The PDK used here is IHP SG13G2 with a modified .lib file: the timing, capacitance and power values were changed, while the .lef, .gds and wire RC files are unchanged. All results below are for the modified .lib, and differ from what the original PDK gives.

**config.mk**
```make
export PLATFORM = ihp-sg13g2
export DESIGN_NAME = mesi_bus_initiator
export DESIGN_NICKNAME = d
export VERILOG_FILES = /design/src/rtl/mesi_bus_initiator.sv
export SDC_FILE = /design/constraint.sdc
export NUM_CORES = 1
export LEC_CHECK = 0
export ABC_AREA = 1
export BUFFER_PORTS_ARGS = -buffer_cell sg13g2_buf_2
export CORE_MARGIN = 20
export CORE_UTILIZATION = 44
export DETAILED_ROUTE_END_ITERATION = 8
export GPL_TIMING_DRIVEN = 0
export LIB_FILES = /design/modified/sg13g2_stdcell_typ_1p20V_25C.lib
export PLACE_DENSITY_LB_ADDON = 0.2
export SLEW_MARGIN = 20
export SYNTH_ARGS = -nofsm -noshare
export SYNTH_HDL_FRONTEND = slang
export SYNTH_SLANG_ARGS = --single-unit
export TNS_END_PERCENT = 100
```
**constraint.sdc**
```tcl
create_clock -name clk -period 0.8 [get_ports clk]
set_input_delay 0.12 -clock clk [delete_from_list [all_inputs] [get_ports clk]]
set_output_delay 0.12 -clock clk [all_outputs]
set_load 0.005 [all_outputs]
```
**src/rtl/mesi_bus_initiator.sv**
```systemverilog
// mesi_bus_initiator: requesting end of the MESI snoop bus for one cache.
// Turns a cache miss/upgrade into a single bus transaction (BusRd, BusRdX or
// Invalidate), collects the Shared/Flush responses, fetches the line from the
// flushing owner or from memory, and reports fill data plus the final MESI state.
//
// Ports:
//   clk, rst_n                      clock, asynchronous active-low reset
//   Req_valid/Req_type/Req_addr     cache request (accepted when Req_ready)
//   Req_ready                       high only while idle
//   Done/Error                      one-cycle completion pulse (Error on timeout)
//   Fill_data/Fill_MESI_state       fill word and final state, valid with Done
//   Bus_req/Bus_grant               bus arbitration handshake
//   BusRd/BusRdX/Invalidate         one-cycle snoop command
//   Address_Com                     snoop address, driven in ADDR and SNOOP
//   Shared/Flush/Snoop_done         snooper responses
//   Data_Bus_Com                    data supplied by a flushing owner
//   Mem_req/Mem_ack/Mem_data        memory read handshake
module mesi_bus_initiator #(
  parameter int unsigned ADDRESSSIZE = 32,
  parameter int unsigned TIMEOUT     = 64,
  parameter int unsigned TMR_W       = 7
) (
  input  logic                   clk,
  input  logic                   rst_n,
  input  logic                   Req_valid,
  input  logic [1:0]             Req_type,
  input  logic [ADDRESSSIZE-1:0] Req_addr,
  output logic                   Req_ready,
  output logic                   Done,
  output logic                   Error,
  output logic [ADDRESSSIZE-1:0] Fill_data,
  output logic [1:0]             Fill_MESI_state,
  output logic                   Bus_req,
  input  logic                   Bus_grant,
  output logic                   BusRd,
  output logic                   BusRdX,
  output logic                   Invalidate,
  output logic [ADDRESSSIZE-1:0] Address_Com,
  input  logic                   Shared,
  input  logic                   Flush,
  input  logic                   Snoop_done,
  input  logic [ADDRESSSIZE-1:0] Data_Bus_Com,
  output logic                   Mem_req,
  input  logic                   Mem_ack,
  input  logic [ADDRESSSIZE-1:0] Mem_data
);

  localparam logic [1:0] MesiI = 2'b00;
  localparam logic [1:0] MesiS = 2'b01;
  localparam logic [1:0] MesiE = 2'b10;
  localparam logic [1:0] MesiM = 2'b11;

  typedef enum logic [2:0] {
    StIdle,
    StArb,
    StAddr,
    StSnoop,
    StMem,
    StComplete
  } state_e;

  state_e                 r_state, w_state_nxt;
  logic [1:0]             r_type;
  logic [ADDRESSSIZE-1:0] r_addr;
  logic [ADDRESSSIZE-1:0] r_fill;
  logic [1:0]             r_mesi, w_mesi_nxt;
  logic                   r_shared;
  logic                   r_err, w_err_nxt;
  logic [TMR_W-1:0]       r_tmr;

  logic w_accept;
  logic w_cap_bus;
  logic w_cap_mem;
  logic w_is_upg;
  logic w_is_wr;
  logic w_tmo;

  // Type 11 falls through to the read path because only 01 and 10 are decoded.
  assign w_is_upg = (r_type == 2'b10);
  assign w_is_wr  = (r_type == 2'b01);
  // Counter starts at 0 on the first SNOOP/MEM cycle, so this fires on the
  // TIMEOUT-th cycle and COMPLETE lands exactly TIMEOUT cycles after entry.
  assign w_tmo    = (r_tmr == TMR_W'(TIMEOUT - 1));

  assign Fill_data       = r_fill;
  assign Fill_MESI_state = r_mesi;

  always_comb begin
    w_state_nxt = r_state;
    w_accept    = 1'b0;
    w_cap_bus   = 1'b0;
    w_cap_mem   = 1'b0;
    w_mesi_nxt  = r_mesi;
    w_err_nxt   = r_err;
    Req_ready   = 1'b0;
    Bus_req     = 1'b0;
    BusRd       = 1'b0;
    BusRdX      = 1'b0;
    Invalidate  = 1'b0;
    Mem_req     = 1'b0;
    Done        = 1'b0;
    Error       = 1'b0;
    Address_Com = '0;
    case (r_state)
      StIdle: begin
        Req_ready = 1'b1;
        if (Req_valid) begin
          w_accept    = 1'b1;
          w_err_nxt   = 1'b0;
          w_state_nxt = StArb;
        end
      end
      StArb: begin
        Bus_req = 1'b1;
        if (Bus_grant) w_state_nxt = StAddr;
      end
      StAddr: begin
        Bus_req     = 1'b1;
        Address_Com = r_addr;
        BusRd       = !w_is_upg && !w_is_wr;
        BusRdX      = w_is_wr;
        Invalidate  = w_is_upg;
        w_state_nxt = StSnoop;
      end
      StSnoop: begin
        Bus_req     = 1'b1;
        Address_Com = r_addr;
        if (Snoop_done) begin
          if (w_is_upg) begin
            w_mesi_nxt  = MesiM;
            w_state_nxt = StComplete;
          end else if (Flush) begin
            w_cap_bus   = 1'b1;
            w_mesi_nxt  = w_is_wr ? MesiM : MesiS;
            w_state_nxt = StComplete;
          end else begin
            w_state_nxt = StMem;
          end
        end else if (w_tmo) begin
          w_mesi_nxt  = MesiI;
          w_err_nxt   = 1'b1;
          w_state_nxt = StComplete;
        end
      end
      StMem: begin
        Bus_req = 1'b1;
        Mem_req = 1'b1;
        if (Mem_ack) begin
          w_cap_mem   = 1'b1;
          // r_shared already includes the Snoop_done cycle.
          w_mesi_nxt  = w_is_wr ? MesiM : (r_shared ? MesiS : MesiE);
          w_state_nxt = StComplete;
        end else if (w_tmo) begin
          w_mesi_nxt  = MesiI;
          w_err_nxt   = 1'b1;
          w_state_nxt = StComplete;
        end
      end
      StComplete: begin
        Bus_req     = 1'b1;
        Done        = 1'b1;
        Error       = r_err;
        w_state_nxt = StIdle;
      end
      default: w_state_nxt = StIdle;
    endcase
  end

  always_ff @(posedge clk or negedge rst_n) begin
    if (!rst_n) begin
      r_state  <= StIdle;
      r_type   <= 2'b00;
      r_addr   <= '0;
      r_fill   <= '0;
      r_mesi   <= MesiI;
      r_shared <= 1'b0;
      r_err    <= 1'b0;
      r_tmr    <= '0;
    end else begin
      r_state <= w_state_nxt;
      r_mesi  <= w_mesi_nxt;
      r_err   <= w_err_nxt;
      if (w_accept) begin
        r_type <= Req_type;
        r_addr <= Req_addr;
      end
      if (w_accept) begin
        r_shared <= 1'b0;
      end else if (r_state == StSnoop) begin
        r_shared <= r_shared | Shared;
      end
      if (w_cap_bus) begin
        r_fill <= Data_Bus_Com;
      end else if (w_cap_mem) begin
        r_fill <= Mem_data;
      end
      // Clear on the cycle before entering SNOOP or MEM.
      if (r_state == StAddr || (r_state == StSnoop && w_state_nxt == StMem)) begin
        r_tmr <= '0;
      end else if (r_state == StSnoop || r_state == StMem) begin
        r_tmr <= r_tmr + TMR_W'(1);
      end
    end
  end

endmodule

```
**ihp-sg13g2_excerpts/config.mk**
```make
# Some lines of ihp-sg13g2/config.mk
# A value set with ?= is a default, which the design's own settings replace.
export DONT_USE_CELLS += \
sg13g2_lgcp_1 \
sg13g2_sighold \
sg13g2_slgcp_1 \
sg13g2_dfrbp_2
export CORE_MARGIN ?= 17.5
export PLACE_DENSITY ?= 0.65
export MIN_ROUTING_LAYER    ?= Metal2
export MAX_ROUTING_LAYER    ?= Metal5
```
**ihp-sg13g2_excerpts/tech.lef**
```lef
# Some lines of ihp-sg13g2/lef/sg13g2_tech.lef
LAYER Metal1
  TYPE ROUTING ;
  DIRECTION HORIZONTAL ;
  PITCH 0.42 ;
  WIDTH 0.16 ;
END Metal1
LAYER Metal2
  TYPE ROUTING ;
  DIRECTION VERTICAL ;
  PITCH 0.48 ;
  WIDTH 0.20 ;
END Metal2
LAYER Metal3
  TYPE ROUTING ;
  DIRECTION HORIZONTAL ;
  PITCH 0.42 ;
  WIDTH 0.20 ;
END Metal3
LAYER Metal4
  TYPE ROUTING ;
  DIRECTION VERTICAL ;
  PITCH 0.48 ;
  WIDTH 0.20 ;
END Metal4
LAYER Metal5
  TYPE ROUTING ;
  DIRECTION HORIZONTAL ;
  PITCH 0.42 ;
  WIDTH 0.20 ;
END Metal5
# Some lines of ihp-sg13g2/lef/sg13g2_stdcell.lef
SITE CoreSite
  CLASS CORE ;
  SIZE 0.48 BY 3.78 ;
END CoreSite
```
**ihp-sg13g2_excerpts/setRC.tcl**
```tcl
# Some lines of ihp-sg13g2/setRC.tcl
# Resistance in kohm and capacitance in pF, per um of wire. Final timing uses extracted values instead.
set_layer_rc -layer Metal2 -resistance 2.53519E-03 -capacitance 1.69121E-04
set_layer_rc -layer Metal3 -resistance 1.54329E-03 -capacitance 1.82832E-04
set_layer_rc -layer Metal4 -resistance 6.31424E-04 -capacitance 1.66454E-04
set_layer_rc -layer Metal5 -resistance 6.84051E-04 -capacitance 8.57431E-05
set_wire_rc -signal -resistance 2.07259E-03 -capacitance 1.73072E-04
set_wire_rc -clock -resistance 2.48603E-03 -capacitance 1.44812E-04
```
**ihp-sg13g2_excerpts/modified/cells.lib**
```liberty
/* Modified .lib (not the original IHP SG13G2 values) */
/* Excerpt of the modified library that the flow read. Cells: for some kinds of gate, the type with
   the most total area after synthesis of the first run. Some cells of the worst setup path after
   layout of the first run are included. Some of that path's arcs have their delay table, with only
   the index points near the path's slews and loads. The other tables are samples, cut to their
   first index points. Other cells, attributes and tables are omitted. */
/* /design/modified/sg13g2_stdcell_typ_1p20V_25C.lib (modified) */
library (sg13g2_stdcell_typ_1p20V_25C) {
  delay_model : table_lookup;
  capacitive_load_unit (1,pf);
  leakage_power_unit : "1pW";
  time_unit : "1ns";
  voltage_unit : "1V";
  nom_voltage : 1.2;
  power_lut_template (POWER_7x7ds1) {
    variable_1 : input_transition_time;
    variable_2 : total_output_net_capacitance;
  }
  lu_table_template (TIMING_DELAY_7x7ds1) {
    variable_1 : input_net_transition;
    variable_2 : total_output_net_capacitance;
  }
  power_lut_template (passive_POWER_7x1ds1) {
    variable_1 : input_transition_time;
  }
  cell (sg13g2_a22oi_1) {
    area : 10.8486;
    cell_leakage_power : 220.795;
    pin (Y) {
      direction : "output";
      function : "!((A1*A2)+(B1*B2))";
      max_capacitance : 0.3;
      timing () {
        related_pin : "A1";
        timing_sense : negative_unate;
        timing_type : combinational;
        cell_rise (TIMING_DELAY_7x7ds1) {
          index_1 ("0.0186, 0.0966");
          index_2 ("0.001, 0.0234");
          values ( \
            "0.0486678, 0.166995", \
            "0.0738252, 0.19697" \
          );
        }
      }
      internal_power () {
        related_pin : "B2";
        rise_power (POWER_7x7ds1) {
          index_1 ("0.0186, 0.0966");
          index_2 ("0.001, 0.0234");
          values ( \
            "0.00411278, 0.00450114", \
            "0.0036919, 0.00414176" \
          );
        }
      }
    }
    pin (A1) {
      direction : "input";
      capacitance : 0.00226564;
    }
    pin (A2) {
      direction : "input";
      capacitance : 0.00225985;
    }
    pin (B1) {
      direction : "input";
      capacitance : 0.00221765;
    }
    pin (B2) {
      direction : "input";
      capacitance : 0.00220123;
    }
  }
  cell (sg13g2_and2_1) {
    area : 9.072;
    cell_leakage_power : 116.969;
    pin (X) {
      direction : "output";
      function : "(A*B)";
      max_capacitance : 0.3;
      timing () {
        related_pin : "A";
        timing_sense : positive_unate;
        timing_type : combinational;
        cell_rise (TIMING_DELAY_7x7ds1) {
          index_1 ("0.0186, 0.0966, 0.174");
          index_2 ("0.001, 0.0234");
          values ( \
            "0.0623196, 0.126977", \
            "0.092578, 0.15815", \
            "0.112434, 0.178783" \
          );
        }
      }
    }
    pin (A) {
      direction : "input";
      capacitance : 0.00188149;
    }
    pin (B) {
      direction : "input";
      capacitance : 0.00187673;
    }
  }
  cell (sg13g2_buf_1) {
    area : 7.2576;
    pin (X) {
      direction : "output";
      function : "A";
      max_capacitance : 0.3;
      timing () {
        related_pin : "A";
        timing_sense : positive_unate;
        timing_type : combinational;
        cell_fall (TIMING_DELAY_7x7ds1) {
          index_1 ("0.0186, 0.0966");
          index_2 ("0.001, 0.0234");
          values ( \
            "0.0411047, 0.084155", \
            "0.0666754, 0.110866" \
          );
        }
      }
    }
    pin (A) {
      direction : "input";
      capacitance : 0.00224076;
    }
  }
  cell (sg13g2_buf_2) {
    area : 9.072;
    pin (X) {
      direction : "output";
      function : "A";
      max_capacitance : 0.6;
      timing () {
        related_pin : "A";
        timing_sense : positive_unate;
        timing_type : combinational;
        cell_rise (TIMING_DELAY_7x7ds1) {
          index_1 ("0.0186, 0.0966, 0.174");
          index_2 ("0.001, 0.0468");
          values ( \
            "0.0437333, 0.0984376", \
            "0.0729366, 0.128484", \
            "0.0918317, 0.148535" \
          );
        }
      }
    }
    pin (A) {
      direction : "input";
      capacitance : 0.00259307;
    }
  }
  cell (sg13g2_buf_8) {
    area : 23.5872;
    cell_leakage_power : 713.471;
    pin (X) {
      direction : "output";
      function : "A";
      max_capacitance : 2.4;
    }
    pin (A) {
      direction : "input";
      capacitance : 0.00848012;
    }
  }
  cell (sg13g2_dfrbpq_1) {
    area : 48.9888;
    cell_leakage_power : 505.411;
    pin (Q) {
      direction : "output";
      function : "IQ";
      max_capacitance : 0.3;
    }
    pin (CLK) {
      direction : "input";
      capacitance : 0.00271429;
      internal_power () {
        rise_power (passive_POWER_7x1ds1) {
          index_1 ("0.0186, 0.0966, 0.174");
          values ( \
            "0.0178958, 0.01727, 0.0173128" \
          );
        }
      }
    }
    pin (D) {
      direction : "input";
      capacitance : 0.00139123;
    }
    pin (RESET_B) {
      direction : "input";
      capacitance : 0.00498493;
    }
    ff (IQ,IQN) {
      clear : "RESET_B'";
      clocked_on : "CLK";
      next_state : "D";
    }
  }
  cell (sg13g2_dfrbpq_2) {
    area : 50.8032;
    pin (Q) {
      direction : "output";
      function : "IQ";
      max_capacitance : 0.6;
      timing () {
        related_pin : "CLK";
        timing_sense : non_unate;
        timing_type : rising_edge;
        cell_rise (TIMING_DELAY_7x7ds1) {
          index_1 ("0.0186, 0.0966");
          index_2 ("0.001, 0.0468, 0.078");
          values ( \
            "0.185902, 0.265562, 0.313912", \
            "0.227581, 0.307231, 0.355545" \
          );
        }
      }
    }
    pin (CLK) {
      direction : "input";
      capacitance : 0.00272348;
    }
    pin (D) {
      direction : "input";
      capacitance : 0.00139481;
    }
    pin (RESET_B) {
      direction : "input";
      capacitance : 0.00502811;
    }
    ff (IQ,IQN) {
      clear : "RESET_B'";
      clocked_on : "CLK";
      next_state : "D";
    }
  }
  cell (sg13g2_inv_1) {
    area : 5.4432;
    cell_leakage_power : 70.5636;
    pin (Y) {
      direction : "output";
      function : "!(A)";
      max_capacitance : 0.3;
    }
    pin (A) {
      direction : "input";
      capacitance : 0.00275275;
    }
  }
  cell (sg13g2_inv_2) {
    area : 7.2576;
    pin (Y) {
      direction : "output";
      function : "!(A)";
      max_capacitance : 0.6;
      timing () {
        related_pin : "A";
        timing_sense : negative_unate;
        timing_type : combinational;
        cell_fall (TIMING_DELAY_7x7ds1) {
          index_1 ("0.0186, 0.0966");
          index_2 ("0.001, 0.0468");
          values ( \
            "0.0134962, 0.0559002", \
            "0.0266901, 0.0914542" \
          );
        }
      }
    }
    pin (A) {
      direction : "input";
      capacitance : 0.00544788;
    }
  }
  cell (sg13g2_inv_4) {
    area : 10.8864;
    pin (Y) {
      direction : "output";
      function : "!(A)";
      max_capacitance : 1.2;
      timing () {
        related_pin : "A";
        timing_sense : negative_unate;
        timing_type : combinational;
        cell_fall (TIMING_DELAY_7x7ds1) {
          index_1 ("0.0186, 0.0966");
          index_2 ("0.001, 0.0936");
          values ( \
            "0.0126864, 0.0562492", \
            "0.0249446, 0.0917881" \
          );
        }
      }
    }
    pin (A) {
      direction : "input";
      capacitance : 0.0107723;
    }
  }
  cell (sg13g2_mux2_1) {
    area : 18.144;
    cell_leakage_power : 389.216;
    pin (X) {
      direction : "output";
      function : "(!S*A0)+(S*A1)";
      max_capacitance : 0.3;
      timing () {
        related_pin : "A0";
        timing_sense : positive_unate;
        timing_type : combinational;
        cell_rise (TIMING_DELAY_7x7ds1) {
          index_1 ("0.0186, 0.0966, 0.174");
          index_2 ("0.001, 0.0234");
          values ( \
            "0.0606548, 0.114873", \
            "0.08792, 0.142394", \
            "0.106474, 0.161633" \
          );
        }
      }
      internal_power () {
        related_pin : "S";
        rise_power (POWER_7x7ds1) {
          index_1 ("0.0186, 0.0966, 0.174");
          index_2 ("0.001, 0.0234");
          values ( \
            "0.0106198, 0.0110651", \
            "0.010513, 0.0109357", \
            "0.0104764, 0.0108163" \
          );
        }
      }
    }
    pin (A0) {
      direction : "input";
      capacitance : 0.00272494;
    }
    pin (A1) {
      direction : "input";
      capacitance : 0.00282692;
    }
    pin (S) {
      direction : "input";
      capacitance : 0.0049493;
    }
  }
  cell (sg13g2_nand2_1) {
    area : 7.2576;
    cell_leakage_power : 118.619;
    pin (Y) {
      direction : "output";
      function : "!(A*B)";
      max_capacitance : 0.3;
      timing () {
        related_pin : "A";
        timing_sense : negative_unate;
        timing_type : combinational;
        cell_rise (TIMING_DELAY_7x7ds1) {
          index_1 ("0.0186, 0.0966, 0.174");
          index_2 ("0.001, 0.0234, 0.039");
          values ( \
            "0.0190831, 0.0729627, 0.109281", \
            "0.0367127, 0.108791, 0.146404", \
            "0.0455106, 0.137179, 0.179285" \
          );
        }
      }
    }
    pin (A) {
      direction : "input";
      capacitance : 0.00196243;
    }
    pin (B) {
      direction : "input";
      capacitance : 0.00202512;
    }
  }
  cell (sg13g2_nor2_2) {
    area : 10.8864;
    pin (Y) {
      direction : "output";
      function : "!(A+B)";
      max_capacitance : 0.3;
      timing () {
        related_pin : "B";
        timing_sense : negative_unate;
        timing_type : combinational;
        cell_rise (TIMING_DELAY_7x7ds1) {
          index_1 ("0.0186, 0.0966, 0.174");
          index_2 ("0.001, 0.0234");
          values ( \
            "0.0217426, 0.069522", \
            "0.0361094, 0.0932694", \
            "0.0435022, 0.113129" \
          );
        }
      }
    }
    pin (A) {
      direction : "input";
      capacitance : 0.00388822;
    }
    pin (B) {
      direction : "input";
      capacitance : 0.00375489;
    }
  }
  cell (sg13g2_nor2b_1) {
    area : 9.072;
    cell_leakage_power : 204.505;
    pin (Y) {
      direction : "output";
      function : "!(A+!B_N)";
      max_capacitance : 0.3;
    }
    pin (A) {
      direction : "input";
      capacitance : 0.00195873;
    }
    pin (B_N) {
      direction : "input";
      capacitance : 0.00151817;
    }
  }
  cell (sg13g2_o21ai_1) {
    area : 9.072;
    cell_leakage_power : 193.759;
    pin (Y) {
      direction : "output";
      function : "!((A1+A2)*B1)";
      max_capacitance : 0.3;
      timing () {
        related_pin : "A1";
        timing_sense : negative_unate;
        timing_type : combinational;
        cell_rise (TIMING_DELAY_7x7ds1) {
          index_1 ("0.0186, 0.0966");
          index_2 ("0.001, 0.0234, 0.039");
          values ( \
            "0.0761993, 0.254935, 0.377322", \
            "0.108697, 0.291876, 0.414586" \
          );
        }
      }
    }
    pin (A1) {
      direction : "input";
      capacitance : 0.00232637;
    }
    pin (A2) {
      direction : "input";
      capacitance : 0.00230501;
    }
    pin (B1) {
      direction : "input";
      capacitance : 0.00221464;
    }
  }
  cell (sg13g2_xnor2_1) {
    area : 14.5152;
    cell_leakage_power : 186.976;
    pin (Y) {
      direction : "output";
      function : "!(A^B)";
      max_capacitance : 0.3;
      timing () {
        related_pin : "A";
        timing_sense : non_unate;
        timing_type : combinational;
        cell_rise (TIMING_DELAY_7x7ds1) {
          index_1 ("0.0186, 0.0966, 0.174");
          index_2 ("0.001, 0.0234, 0.039");
          values ( \
            "0.0511323, 0.17523, 0.259766", \
            "0.0770215, 0.205468, 0.290346", \
            "0.0931044, 0.231585, 0.317196" \
          );
        }
      }
    }
    pin (A) {
      direction : "input";
      capacitance : 0.00500339;
    }
    pin (B) {
      direction : "input";
      capacitance : 0.0045286;
    }
  }
}
```
The following results are with the modified .lib, not the original.
Cells and area after synthesis of the first run, for the excerpt's cell types
{"cell_type": "dfrbpq_1", "n": 80, "area_um2": 3919.1}
{"cell_type": "mux2_1", "n": 33, "area_um2": 598.8}
{"cell_type": "a22oi_1", "n": 34, "area_um2": 368.9}
{"cell_type": "nor2b_1", "n": 35, "area_um2": 317.5}
{"cell_type": "inv_1", "n": 54, "area_um2": 293.9}
{"cell_type": "o21ai_1", "n": 32, "area_um2": 290.3}
{"cell_type": "nand2_1", "n": 24, "area_um2": 174.2}
{"cell_type": "buf_8", "n": 3, "area_um2": 70.8}
{"cell_type": "buf_2", "n": 7, "area_um2": 63.5}
{"cell_type": "buf_1", "n": 6, "area_um2": 43.5}
{"cell_type": "nor2_2", "n": 3, "area_um2": 32.7}
{"cell_type": "inv_2", "n": 3, "area_um2": 21.8}
{"cell_type": "xnor2_1", "n": 1, "area_um2": 14.5}
{"cell_type": "and2_1", "n": 1, "area_um2": 9.1}
{"cell_type": "types not in the excerpt (11)", "n": 62, "area_um2": 555.2}
{"cell_type": "all cells", "n": 378, "area_um2": 6773.7}

Slew, load and delay along the final worst setup path of the first run
Loads are pin plus wire capacitance. Wire resistance can move a delay away from a plain table lookup.
{"block": "layout_path_start", "kind": "register to output", "launch_clk_at_ns": 0.2522}
{"cell_type": "dfrbpq_2", "pins": "CLK to Q", "edges": "rise to rise", "input_wire_delay_ns": 0.0000, "input_transition_ns": 0.0239, "fanout": 2, "output_load_pF": 0.0125, "cell_delay_ns": 0.2086, "t_out_ns": 0.4608}
{"cell_type": "inv_2", "pins": "A to Y", "edges": "rise to fall", "input_wire_delay_ns": 0.0001, "input_transition_ns": 0.0433, "fanout": 2, "output_load_pF": 0.0095, "cell_delay_ns": 0.0268, "t_out_ns": 0.4877}
{"cell_type": "nor2_2", "pins": "B to Y", "edges": "fall to rise", "input_wire_delay_ns": 0.0001, "input_transition_ns": 0.0187, "fanout": 3, "output_load_pF": 0.0216, "cell_delay_ns": 0.0656, "t_out_ns": 0.5534}
{"cell_type": "inv_4", "pins": "A to Y", "edges": "rise to fall", "input_wire_delay_ns": 0.0002, "input_transition_ns": 0.0736, "fanout": 4, "output_load_pF": 0.0199, "cell_delay_ns": 0.0335, "t_out_ns": 0.5871}
{"cell_type": "buf_1", "pins": "A to X", "edges": "fall to fall", "input_wire_delay_ns": 0.0001, "input_transition_ns": 0.0230, "fanout": 1, "output_load_pF": 0.0133, "cell_delay_ns": 0.0662, "t_out_ns": 0.6533}
{"cell_type": "buf_8", "pins": "A to X", "edges": "fall to fall", "input_wire_delay_ns": 0.0002, "input_transition_ns": 0.0388, "fanout": 3, "output_load_pF": 0.0206, "cell_delay_ns": 0.0620, "t_out_ns": 0.7156}
{"cell_type": "buf_8", "pins": "A to X", "edges": "fall to fall", "input_wire_delay_ns": 0.0002, "input_transition_ns": 0.0184, "fanout": 8, "output_load_pF": 0.0379, "cell_delay_ns": 0.0591, "t_out_ns": 0.7749}
{"cell_type": "nor2b_1", "pins": "A to Y", "edges": "fall to rise", "input_wire_delay_ns": 0.0002, "input_transition_ns": 0.0224, "fanout": 1, "output_load_pF": 0.0065, "cell_delay_ns": 0.0485, "t_out_ns": 0.8236}
{"cell_type": "buf_2", "pins": "A to X", "edges": "rise to rise", "input_wire_delay_ns": 0.0001, "input_transition_ns": 0.0491, "fanout": 1, "output_load_pF": 0.0117, "cell_delay_ns": 0.0679, "t_out_ns": 0.8916}
{"block": "layout_path_end", "t_arrival_ns": 0.8919, "t_required_ns": 0.6800, "slack_ns": -0.2119}

The following results are with the modified .lib, not the original.
==> results.sh, run 1 <==
export IMPL_outcome="finished, violations left"
export IMPL_violations="fanout limit, setup timing"
export IMPL_dp_hpwl_um=13700
export IMPL_p_seq_frac=0.555
export IMPL_final_nets=760
export IMPL_syn_area_sq_mm=0.00677
export IMPL_yosys_most_used_dff="dfrbpq_1"
export IMPL_grt_overflow=0
export IMPL_coreArea_sq_mm=0.0150
export IMPL_timing_fmax_mhz=988
export IMPL_grtUsageTotal=0.0899
export IMPL_clock_path_buffers=2
export IMPL_min_to="Fill_data[31]"
export IMPL_worstPathCellList="inv_2 > nor2_2 > inv_4 > buf_1 > buf_8 > buf_8 > nor2b_1 > buf_2"
export IMPL_grt_max_degree=17
export IMPL_post_route_period_util=1.26
export IMPL_cts_root_buffer="buf_4"
export IMPL_initial_core_util=0.452
export IMPL_drive_gt1_frac=0.465
export IMPL_vias=3585
export IMPL_max_stage_delay_ns=0.21
export IMPL_critPathKind="reg -> out"
export IMPL_htreeDepth=4
export IMPL_antenna_cells=0
export IMPL_switchingPower_mw=4.05
export IMPL_first_pass_iters=4
export IMPL_drv_fanout=1
export IMPL_cp_top_family="buffers and inverters"
export IMPL_leakagePower_nw=520
export IMPL_cts_tree="done"
export IMPL_r2r_slack_ns=-0.20
export IMPL_place_inst=587
export IMPL_hold_depth=3
export IMPL_reg2reg_to="Fill_data[13]"
export IMPL_fin_skew_ns=0.00499
export IMPL_synthTopCellsByCount="dfrbpq_1 (80), inv_1 (54), nor2b_1 (35)"
export IMPL_ios=180
export IMPL_die_h_um=164
export IMPL_hold_path_class="in -> reg"
export IMPL_drcViolationCount=0
export IMPL_die_area_sq_mm=0.0269
export IMPL_p_int_mw=20.5
export IMPL_synth_cells=378
export IMPL_synth_fp_nets=484
export IMPL_drtIter0Drc=177
export IMPL_yosysSeqAreaShare=0.579
export IMPL_relSlewSlack=0.925
export IMPL_grt_pass1_vias=3817
export IMPL_wl_per_cell_um=27.5
export IMPL_slowest_stage="dfrbpq_2"
export IMPL_ys_ff_latch=80
export IMPL_drt_antenna_violating_nets=0
export IMPL_nFillCells=687
export IMPL_place_gp_congestion=0.615
export IMPL_maxCapViolCount=0
export IMPL_layout_min_cycle_time_ns=1.01
export IMPL_row_count=32
export IMPL_cts_sinks=80
export IMPL_crit_fanout=8
export IMPL_rsz0062_at_grt="yes"
export IMPL_tap_cells=0
export IMPL_postSynthAreaPerCell_sq_um=17.9
export IMPL_clock_latency_ns=0.26
export IMPL_yosys_cell_count_top_type="dfrbpq_1"
export IMPL_finish_utilization=0.698
export IMPL_reg2reg_from="r_state[1]"
export IMPL_avgViaCountPerCell=5.37
export IMPL_worst_slack_ns=-0.212
export IMPL_worst_setup_path_start_kind="flop"
export IMPL_finalNonFillerCells=667
export IMPL_r2r_cells=12
export IMPL_antenna_found_initial=0
export IMPL_wirelength_um=18400
export IMPL_power_switching_share=0.165
export IMPL_ys_warn_count=1
export IMPL_synth_top_area_share=0.579
export IMPL_setup_viol=112
export IMPL_p_per_area_mw_per_mm2=2350
export IMPL_combPwrFrac=0.306
export IMPL_cts_made_buffers=17
export IMPL_cp_required_ns=0.68
export IMPL_cp_end_kind="output pin"
export IMPL_io_buffers=179
export IMPL_path_buf_inv=6
export IMPL_hold_viol=0
export IMPL_grt_first_pass_wirelength_um=26400
export IMPL_clk_pin_slew_ns=0.02
export IMPL_irDropWorstVdd_v=0.0437
export IMPL_die_w_um=164
export IMPL_yosys_top_cells_area="dfrbpq_1 (58%), mux2_1 (8.8%), a22oi_1 (5.4%)"
export IMPL_power_share_clock=0.139
export IMPL_slew_viol_final=0
export IMPL_syn_to_final_growth_pct=54.3
export IMPL_crit_arrival_ns=0.89
export IMPL_min_from="Mem_data[31]"
export IMPL_worst_pin_slew_ns=0.188
export IMPL_synth_area_leader_cell="dfrbpq_1"
export IMPL_cpMostUsedCell="buf_8"
export IMPL_synthDistinctLibCells=25
==> metal layers <==
metal   routed length (um)  share of wire  vias to the layer above  track usage
Metal5                   0              0                        -            0
Metal1                   -              -                     1897            -
Metal3                8250           0.45                       51        0.146
Metal4                 213          0.012                        0            0
Metal2                9890           0.54                     1637        0.222
==> stage by stage <==
| stage | setup slack, ns | TNS, ns | total power, mW | instance area [sq um] | hold slack, ns |
|---|---|---|---|---|---|
| floorplan | -0.0131 | -0.393 | 16.5 | 6780 | 0.212 |
| global placement | -0.381 | -34.98 | 18.8 | 8410 | 0.266 |
| detailed placement | -0.324 | -22.19 | 19.1 | 8620 | 0.272 |
| CTS | -0.191 | -14.09 | 23.6 | 9880 | 0.00157 |
| global route | -0.274 | -20.18 | 25.4 | 10500 | -0.00174 |
| finish | -0.212 | -14.70 | 24.6 | 10500 | 0.0137 |
==> power by group through the flow <==
| stage | Combinational [mW] | Clock [mW] | Sequential [mW] |
|---|---|---|---|
| final | 7.53 | 3.41 | 13.6 |
| after global routing | 8.06 | 3.60 | 13.8 |
| after CTS | 6.56 | 3.45 | 13.6 |
| after detailed placement | 5.42 | 0 | 13.6 |
| after global placement | 5.20 | 0 | 13.6 |
| after floorplan | 2.97 | 0 | 13.5 |
==> flip-flops by register name, summed over array words and instances (netlist names) <==
signal and cells:
r_err 1, Fill_MESI_state 2, r_tmr 7, Fill_data 32, r_addr 32, r_type 2
r_state 3, r_shared 1
==> tightest hold or removal path: stages <==
cell and delay (ns):
buf_2 0.04, nand2_1 0.03, a22oi_1 0.04
==> cell usage in the layout, fill, tap and decap left out, types with 14 or more instances in the layout <==
cell	instances
buf_2	194
dfrbpq_1	76
buf_1	53
inv_1	47
buf_8	41
a22oi_1	34
mux2_1	33
o21ai_1	32
nand2_1	19
nor2b_2	18
nor2b_1	17
nor2_1	16
nor2_2	14
==> cells by family (layout without fill, tap and decap cells) <==
kind of cell,after synthesis,after routing,share of synthesized area
DFF,80,80,0.579
muxes,33,33,0.0884
buffers and inverters,73,362,0.0729
and+or+nand+nor,116,116,0.148
xor gates and xnor gates,2,2,0.00429
AOI/OAI and AO/OA,74,74,0.108
==> worst max path at each step <==
stage | startpoint | endpoint | depth (start not counted) | slack [ns]
after global placement | rst_n | r_addr[6] | 1 | -0.38
after CTS | r_state[1] | Fill_data[23] | 10 | -0.19
final | r_state[1] | Address_Com[20] | 8 | -0.21
after detailed placement | r_state[1] | Fill_data[11] | 10 | -0.32
after floorplan | r_state[1] | Fill_data[10] | 9 | -0.01
after global routing | r_state[1] | Address_Com[20] | 8 | -0.27
==> timing repair <==
item,4_1_cts,5_1_grt
pin swaps,13,22
endpoints found under the setup margin,115,120
endpoints found under the hold margin,0,6
setup buffers,28,21
resized for setup,78,70
hold buffers,0,6
cloned,0,0
==> area by class of cell <==
type | instances | area (sq um) | area share
plain buffers | 14 | 287 | 0.0274
flip-flops and latches | 80 | 3930 | 0.376
inverters | 57 | 336 | 0.0321
clock buffers | 32 | 501 | 0.0479
multi-input cells | 225 | 2540 | 0.243
repair buffers | 259 | 2860 | 0.274
No activity file was read; power rests on OpenSTA's default activity.
==> inputs of run 2 (changes only) <==
--- a/config.mk
+++ b/config.mk
@@ -9,10 +9,12 @@
 export BUFFER_PORTS_ARGS = -buffer_cell sg13g2_buf_2
 export CORE_MARGIN = 20
 export CORE_UTILIZATION = 44
+export CTS_CLUSTER_SIZE = 6
 export DETAILED_ROUTE_END_ITERATION = 8
 export GPL_TIMING_DRIVEN = 0
 export LIB_FILES = /design/modified/sg13g2_stdcell_typ_1p20V_25C.lib
 export PLACE_DENSITY_LB_ADDON = 0.2
+export REMOVE_ABC_BUFFERS = 1
 export SLEW_MARGIN = 20
 export SYNTH_ARGS = -nofsm -noshare
 export SYNTH_HDL_FRONTEND = slang
==> constraint.sdc (replaced) <==
create_clock -name clk -period 0.8 [get_ports clk]
set_input_delay 0.12 -clock clk [delete_from_list [all_inputs] [get_ports clk]]
set_output_delay 0.12 -clock clk [all_outputs]
set_load 0.05 [all_outputs]
The following results are with the modified .lib, not the original.
==> run 2 against run 1 <==
Effect of this change:
- non-clock buffer count fell by 11
- design area is 2.1% higher
- combinational power is 55% higher
- global-route usage about the same
- critical path depth is 1 higher
- the run still ends with fanout limit, setup timing unresolved
- sequential share of layout area decreased by 0.80 points
- register-to-register slack worse by 0.02 ns
==> results.sh, run 2 (synthesis results as in run 1) <==
export IMPL_outcome="finished, violations left"
export IMPL_violations="fanout limit, setup timing"
export IMPL_clk_pin_slew_ns=0.03
export IMPL_combPwrFrac=0.412
export IMPL_antenna_found_initial=0
export IMPL_layout_min_cycle_time_ns=1.03
export IMPL_grt_pass1_vias=3744
export IMPL_worst_setup_path_start_kind="flop"
export IMPL_crit_fanout=4
export IMPL_wirelength_um=18000
export IMPL_cts_tree="done"
export IMPL_maxCapViolCount=0
export IMPL_cpMostUsedCell="buf_8"
export IMPL_hold_path_class="in -> reg"
export IMPL_cp_end_kind="output pin"
export IMPL_cp_required_ns=0.68
export IMPL_wl_per_cell_um=28.1
export IMPL_cts_sinks=80
export IMPL_syn_to_final_growth_pct=57.6
export IMPL_row_count=32
export IMPL_clock_path_buffers=2
export IMPL_cp_top_family="buffers and inverters"
export IMPL_ios=180
export IMPL_relSlewSlack=0.925
export IMPL_htreeDepth=4
export IMPL_die_w_um=164
export IMPL_tap_cells=0
export IMPL_worstPathCellList="inv_2 > nor2_2 > inv_2 > buf_8 > buf_1 > buf_8 > buf_16 > nor2b_2 > buf_8"
export IMPL_switchingPower_mw=6.65
export IMPL_fin_skew_ns=0.00327
export IMPL_coreArea_sq_mm=0.0150
export IMPL_final_nets=749
export IMPL_path_buf_inv=7
export IMPL_critPathKind="reg -> out"
export IMPL_p_seq_frac=0.482
export IMPL_irDropWorstVdd_v=0.0498
export IMPL_final_common_cell="buf_2"
export IMPL_power_switching_share=0.235
export IMPL_p_int_mw=21.7
export IMPL_place_gp_congestion=0.617
export IMPL_dp_hpwl_um=13700
export IMPL_total_power_mw=28.3
export IMPL_hold_viol=0
export IMPL_cts_made_buffers=17
export IMPL_cts_root_buffer="buf_4"
export IMPL_vias=3493
export IMPL_holdWs_ns=0.0175
export IMPL_most_common_layout_cells="buf_2 (154), dfrbpq_1 (77), buf_8 (71)"
export IMPL_crit_arrival_ns=0.91
export IMPL_die_h_um=164
export IMPL_first_pass_iters=4
export IMPL_max_stage_delay_ns=0.21
export IMPL_post_route_period_util=1.28
export IMPL_die_area_sq_mm=0.0269
export IMPL_slowest_stage="dfrbpq_2"
export IMPL_worst_slack_ns=-0.227
export IMPL_drcViolationCount=0
export IMPL_setup_viol=115
export IMPL_slew_viol_final=0
export IMPL_clock_latency_ns=0.25
export IMPL_avgViaCountPerCell=5.45
export IMPL_io_buffers=179
export IMPL_power_share_clock=0.107
export IMPL_drive_gt1_frac=0.484
export IMPL_grtUsageTotal=0.0897
export IMPL_drv_fanout=1
export IMPL_grt_first_pass_wirelength_um=26500
export IMPL_grt_overflow=0
export IMPL_antenna_cells=0
export IMPL_initial_core_util=0.452
export IMPL_drt_antenna_violating_nets=0
export IMPL_grt_max_degree=17
export IMPL_leakagePower_nw=514
export IMPL_p_per_area_mw_per_mm2=2650
export IMPL_worst_pin_slew_ns=0.188
export IMPL_drtIter0Drc=178
export IMPL_timing_fmax_mhz=974
export IMPL_rsz0062_at_grt="yes"
run 2: cell count changes in the layout (fill, tap and decap cells not counted), moves of 2 or more:
cell | previous run | this run
nor2_2 | 14 | 11
buf_8 | 41 | 71
buf_1 | 53 | 41
nor2_1 | 16 | 19
inv_1 | 47 | 50
a21oi_2 | 2 | 4
a21oi_1 | 6 | 4
buf_4 | 2 | 4
inv_4 | 2 | 0
dlygate4sd3_1 | 6 | 0
buf_2 | 194 | 154
nor2b_2 | 18 | 32
nor2b_1 | 17 | 3
run 2: cell type report:
cell class / instances / area [sq um]
Inverter: 57 / 323
Clock buffer: 17 / 392
Fill cell: 658 / 4310
Timing Repair Buffer: 262 / 3440
Sequential cell: 80 / 3920
Multi-Input combinational cell: 225 / 2590
run 2: routing by layer:
metal | routed length [um] | GRT usage
Metal5 | 0 | 0
Metal2 | 9180 | 0.212
Metal4 | 254 | 0
Metal3 | 8600 | 0.153
run 2: what timing repair did:
item	in CTS	in global routing
gates resized for setup	209	31
pin swaps	16	17
hold buffers	0	0
setup buffers	29	23
setup endpoints to repair	118	128
run 2: final timing paths:
kind,slack [ns],cells after the start,end,from
hold reg to reg,0.30,2,r_tmr[3],r_tmr[3]
setup / recovery,-0.23,9,Address_Com[30],r_state[1]
min in group asynchronous,0.21,2,r_addr[26],rst_n
max in group asynchronous,0.11,5,r_addr[23],rst_n
setup reg to reg,-0.22,13,Fill_data[28],r_state[1]
hold / removal,0.02,3,Fill_data[31],Mem_data[31]
run 2: tightest hold or removal path, cell delays in order:
cell and delay (ns):
buf_2 0.04, nand2_1 0.03, a22oi_1 0.04
run 2: through the flow:
step	utilization	TNS (ns)	cell area, sq um	worst slack [ns]	instances
after floorplan	-	-42.89	6600	-0.766	362
after global placement	0.549	-98.28	8220	-1.23	541
after detailed placement	0.568	-31.91	8510	-0.771	581
after CTS	0.693	-15.87	10400	-0.253	623
after global routing	0.713	-22.33	10700	-0.293	641
final	0.713	-15.70	10700	-0.227	641
run 2: power by group through the flow:
stage / sequential, mW / combinational, mW / clock (mW)
finish: 13.6 / 11.7 / 3.02
floorplan: 14.9 / 4.11 / 0
global placement: 13.6 / 7.76 / 0
global route: 13.8 / 12.2 / 3.21
detailed placement: 13.6 / 7.94 / 0
CTS: 13.6 / 11.2 / 3.05
==> inputs of run 3 (changes only) <==
--- a/config.mk
+++ b/config.mk
@@ -14,7 +14,6 @@
 export GPL_TIMING_DRIVEN = 0
 export LIB_FILES = /design/modified/sg13g2_stdcell_typ_1p20V_25C.lib
 export PLACE_DENSITY_LB_ADDON = 0.2
-export REMOVE_ABC_BUFFERS = 1
 export SLEW_MARGIN = 20
 export SYNTH_ARGS = -nofsm -noshare
 export SYNTH_HDL_FRONTEND = slang
The following results are with the modified .lib, not the original.
==> run 3 against run 2 <==
Effect of this change:
- the run still ends with fanout limit, setup timing unresolved
- worst hold slack better by 0.0036 ns
- design area is 5.6% higher
- clock power is 13% higher
- fmax is 1.1% lower
- die area stayed put
- global-route usage is 0.075 points lower
- combinational power is 6% higher
- utilization is 4.0 points higher
- clock-buffer cell count is 15 higher
- register-to-register slack hardly changed
==> results.sh, run 3 (synthesis results as in run 1) <==
export IMPL_timing_fmax_mhz=963
export IMPL_grt_pass1_vias=3704
export IMPL_nFillCells=613
export IMPL_seq_area_sq_mm=0.00393
export IMPL_initial_core_util=0.452
export IMPL_crit_fanout=4
export IMPL_crit_arrival_ns=0.92
export IMPL_finalNonFillerCells=667
export IMPL_critPathKind="reg -> out"
export IMPL_leakagePower_nw=476
export IMPL_slew_viol_final=0
export IMPL_ios=180
export IMPL_io_buffers=179
export IMPL_grt_overflow=0
export IMPL_wl_per_cell_um=27.9
export IMPL_antenna_found_initial=0
export IMPL_drive_gt1_frac=0.499
export IMPL_rsz0062_at_grt="yes"
export IMPL_die_h_um=164
export IMPL_worst_pin_slew_ns=0.185
export IMPL_syn_to_final_growth_pct=66.3
export IMPL_setup_viol=118
export IMPL_avgViaCountPerCell=5.34
export IMPL_maxCapViolCount=0
export IMPL_clock_latency_ns=0.25
export IMPL_multi_input_area_sq_mm=0.00262
export IMPL_p_per_area_mw_per_mm2=2610
export IMPL_holdWs_ns=0.0211
export IMPL_fin_skew_ns=0.00356
export IMPL_dp_slack_ns=-0.350
export IMPL_worst_slack_ns=-0.238
export IMPL_final_nets=760
export IMPL_dp_hpwl_um=13700
export IMPL_most_common_layout_cells="buf_2 (153), buf_8 (77), dfrbpq_1 (76)"
export IMPL_cts_root_buffer="buf_4"
export IMPL_cp_required_ns=0.68
export IMPL_grt_max_degree=17
export IMPL_place_gp_congestion=0.588
export IMPL_vias=3563
export IMPL_fin_area_sq_mm=0.0113
export IMPL_row_count=32
export IMPL_worst_setup_path_start_kind="flop"
export IMPL_place_area_sq_mm=0.00869
export IMPL_grt_first_pass_wirelength_um=26300
export IMPL_cts_sinks=80
export IMPL_drv_fanout=1
export IMPL_first_pass_iters=4
export IMPL_antenna_cells=0
export IMPL_outcome="finished, violations left"
export IMPL_relSlewSlack=0.926
export IMPL_htreeDepth=4
export IMPL_die_w_um=164
export IMPL_drtIter0Drc=152
export IMPL_cts_made_buffers=17
export IMPL_finish_utilization=0.752
export IMPL_place_inst=586
export IMPL_hold_viol=0
export IMPL_hold_path_class="in -> reg"
export IMPL_die_area_sq_mm=0.0269
export IMPL_tap_cells=0
export IMPL_cts_tree="done"
export IMPL_irDropWorstVdd_v=0.0375
export IMPL_post_route_period_util=1.30
export IMPL_drt_antenna_violating_nets=0
export IMPL_violations="fanout limit, setup timing"
export IMPL_drcViolationCount=0
export IMPL_wirelength_um=18600
export IMPL_cp_end_kind="output pin"
export IMPL_coreArea_sq_mm=0.0150
export IMPL_grtUsageTotal=0.0889
export IMPL_layout_min_cycle_time_ns=1.04
export IMPL_clock_path_buffers=2
export IMPL_clk_pin_slew_ns=0.03
export IMPL_final_common_cell="buf_2"
==> run 3: layer usage <==
| metal | global-route usage | vias up | share of wire | routed length, um |
|---|---|---|---|---|
| Metal5 | 0 | - | 0 | 0 |
| Metal4 | 0 | 0 | 0.027 | 507 |
| Metal3 | 0.136 | 65 | 0.41 | 7600 |
| Metal2 | 0.231 | 1602 | 0.56 | 10500 |
| Metal1 | - | 1896 | - | - |
==> run 3: cell type report <==
class | count | share of cell area
Buffer | 13 | 0.0317
Multi-Input combinational cell | 225 | 0.233
Timing Repair Buffer | 260 | 0.311
Sequential cell | 80 | 0.348
Clock buffer | 32 | 0.0444
Inverter | 57 | 0.0317
==> run 3: power breakdown <==
part | internal [mW] | total (mW) | switching, mW
clock | 2.31 | 3.40 | 1.09
sequential | 13.0 | 13.6 | 0.576
combinational | 7.18 | 12.4 | 5.23
total | 22.5 | 29.4 | 6.90
==> run 3: path summary, 6_finish.rpt <==
| check | from | slack, ns | endpoint | cells after the start |
|---|---|---|---|---|
| hold / removal | Data_Bus_Com[31] | 0.02 | Fill_data[31] | 3 |
| setup reg to reg | r_state[1] | -0.23 | Fill_data[5] | 11 |
| setup / recovery | r_state[1] | -0.24 | Bus_req | 7 |
| max in group asynchronous | rst_n | 0.06 | Fill_data[30] | 5 |
| hold reg to reg | r_type[1] | 0.30 | r_type[1] | 2 |
| min in group asynchronous | rst_n | 0.16 | r_state[2] | 2 |
==> run 3: repair_timing <==
action,CTS,global route
resized for setup,179,76
setup buffers,36,29
hold endpoints to repair,0,2
cloned,0,0
hold buffers,0,2
setup endpoints to repair,117,120
pin swaps,22,26
==> run 3: metrics by stage <==
| step | power [mW] | setup TNS, ns |
|---|---|---|
| final | 29.4 | -17.74 |
| after global routing | 30.4 | -24.07 |
| after CTS | 28.1 | -15.42 |
| after detailed placement | 21.8 | -22.38 |
| after global placement | 21.5 | -36.39 |
| after floorplan | 19.2 | -2.64 |
==> run 3: worst max-delay path: stages (launching register included) <==
cell	delay [ns]
dfrbpq_2	0.21
buf_2	0.06
nor2_2	0.05
inv_2	0.03
nor2_2	0.08
nor2_2	0.04
o21ai_1	0.06
buf_4	0.13
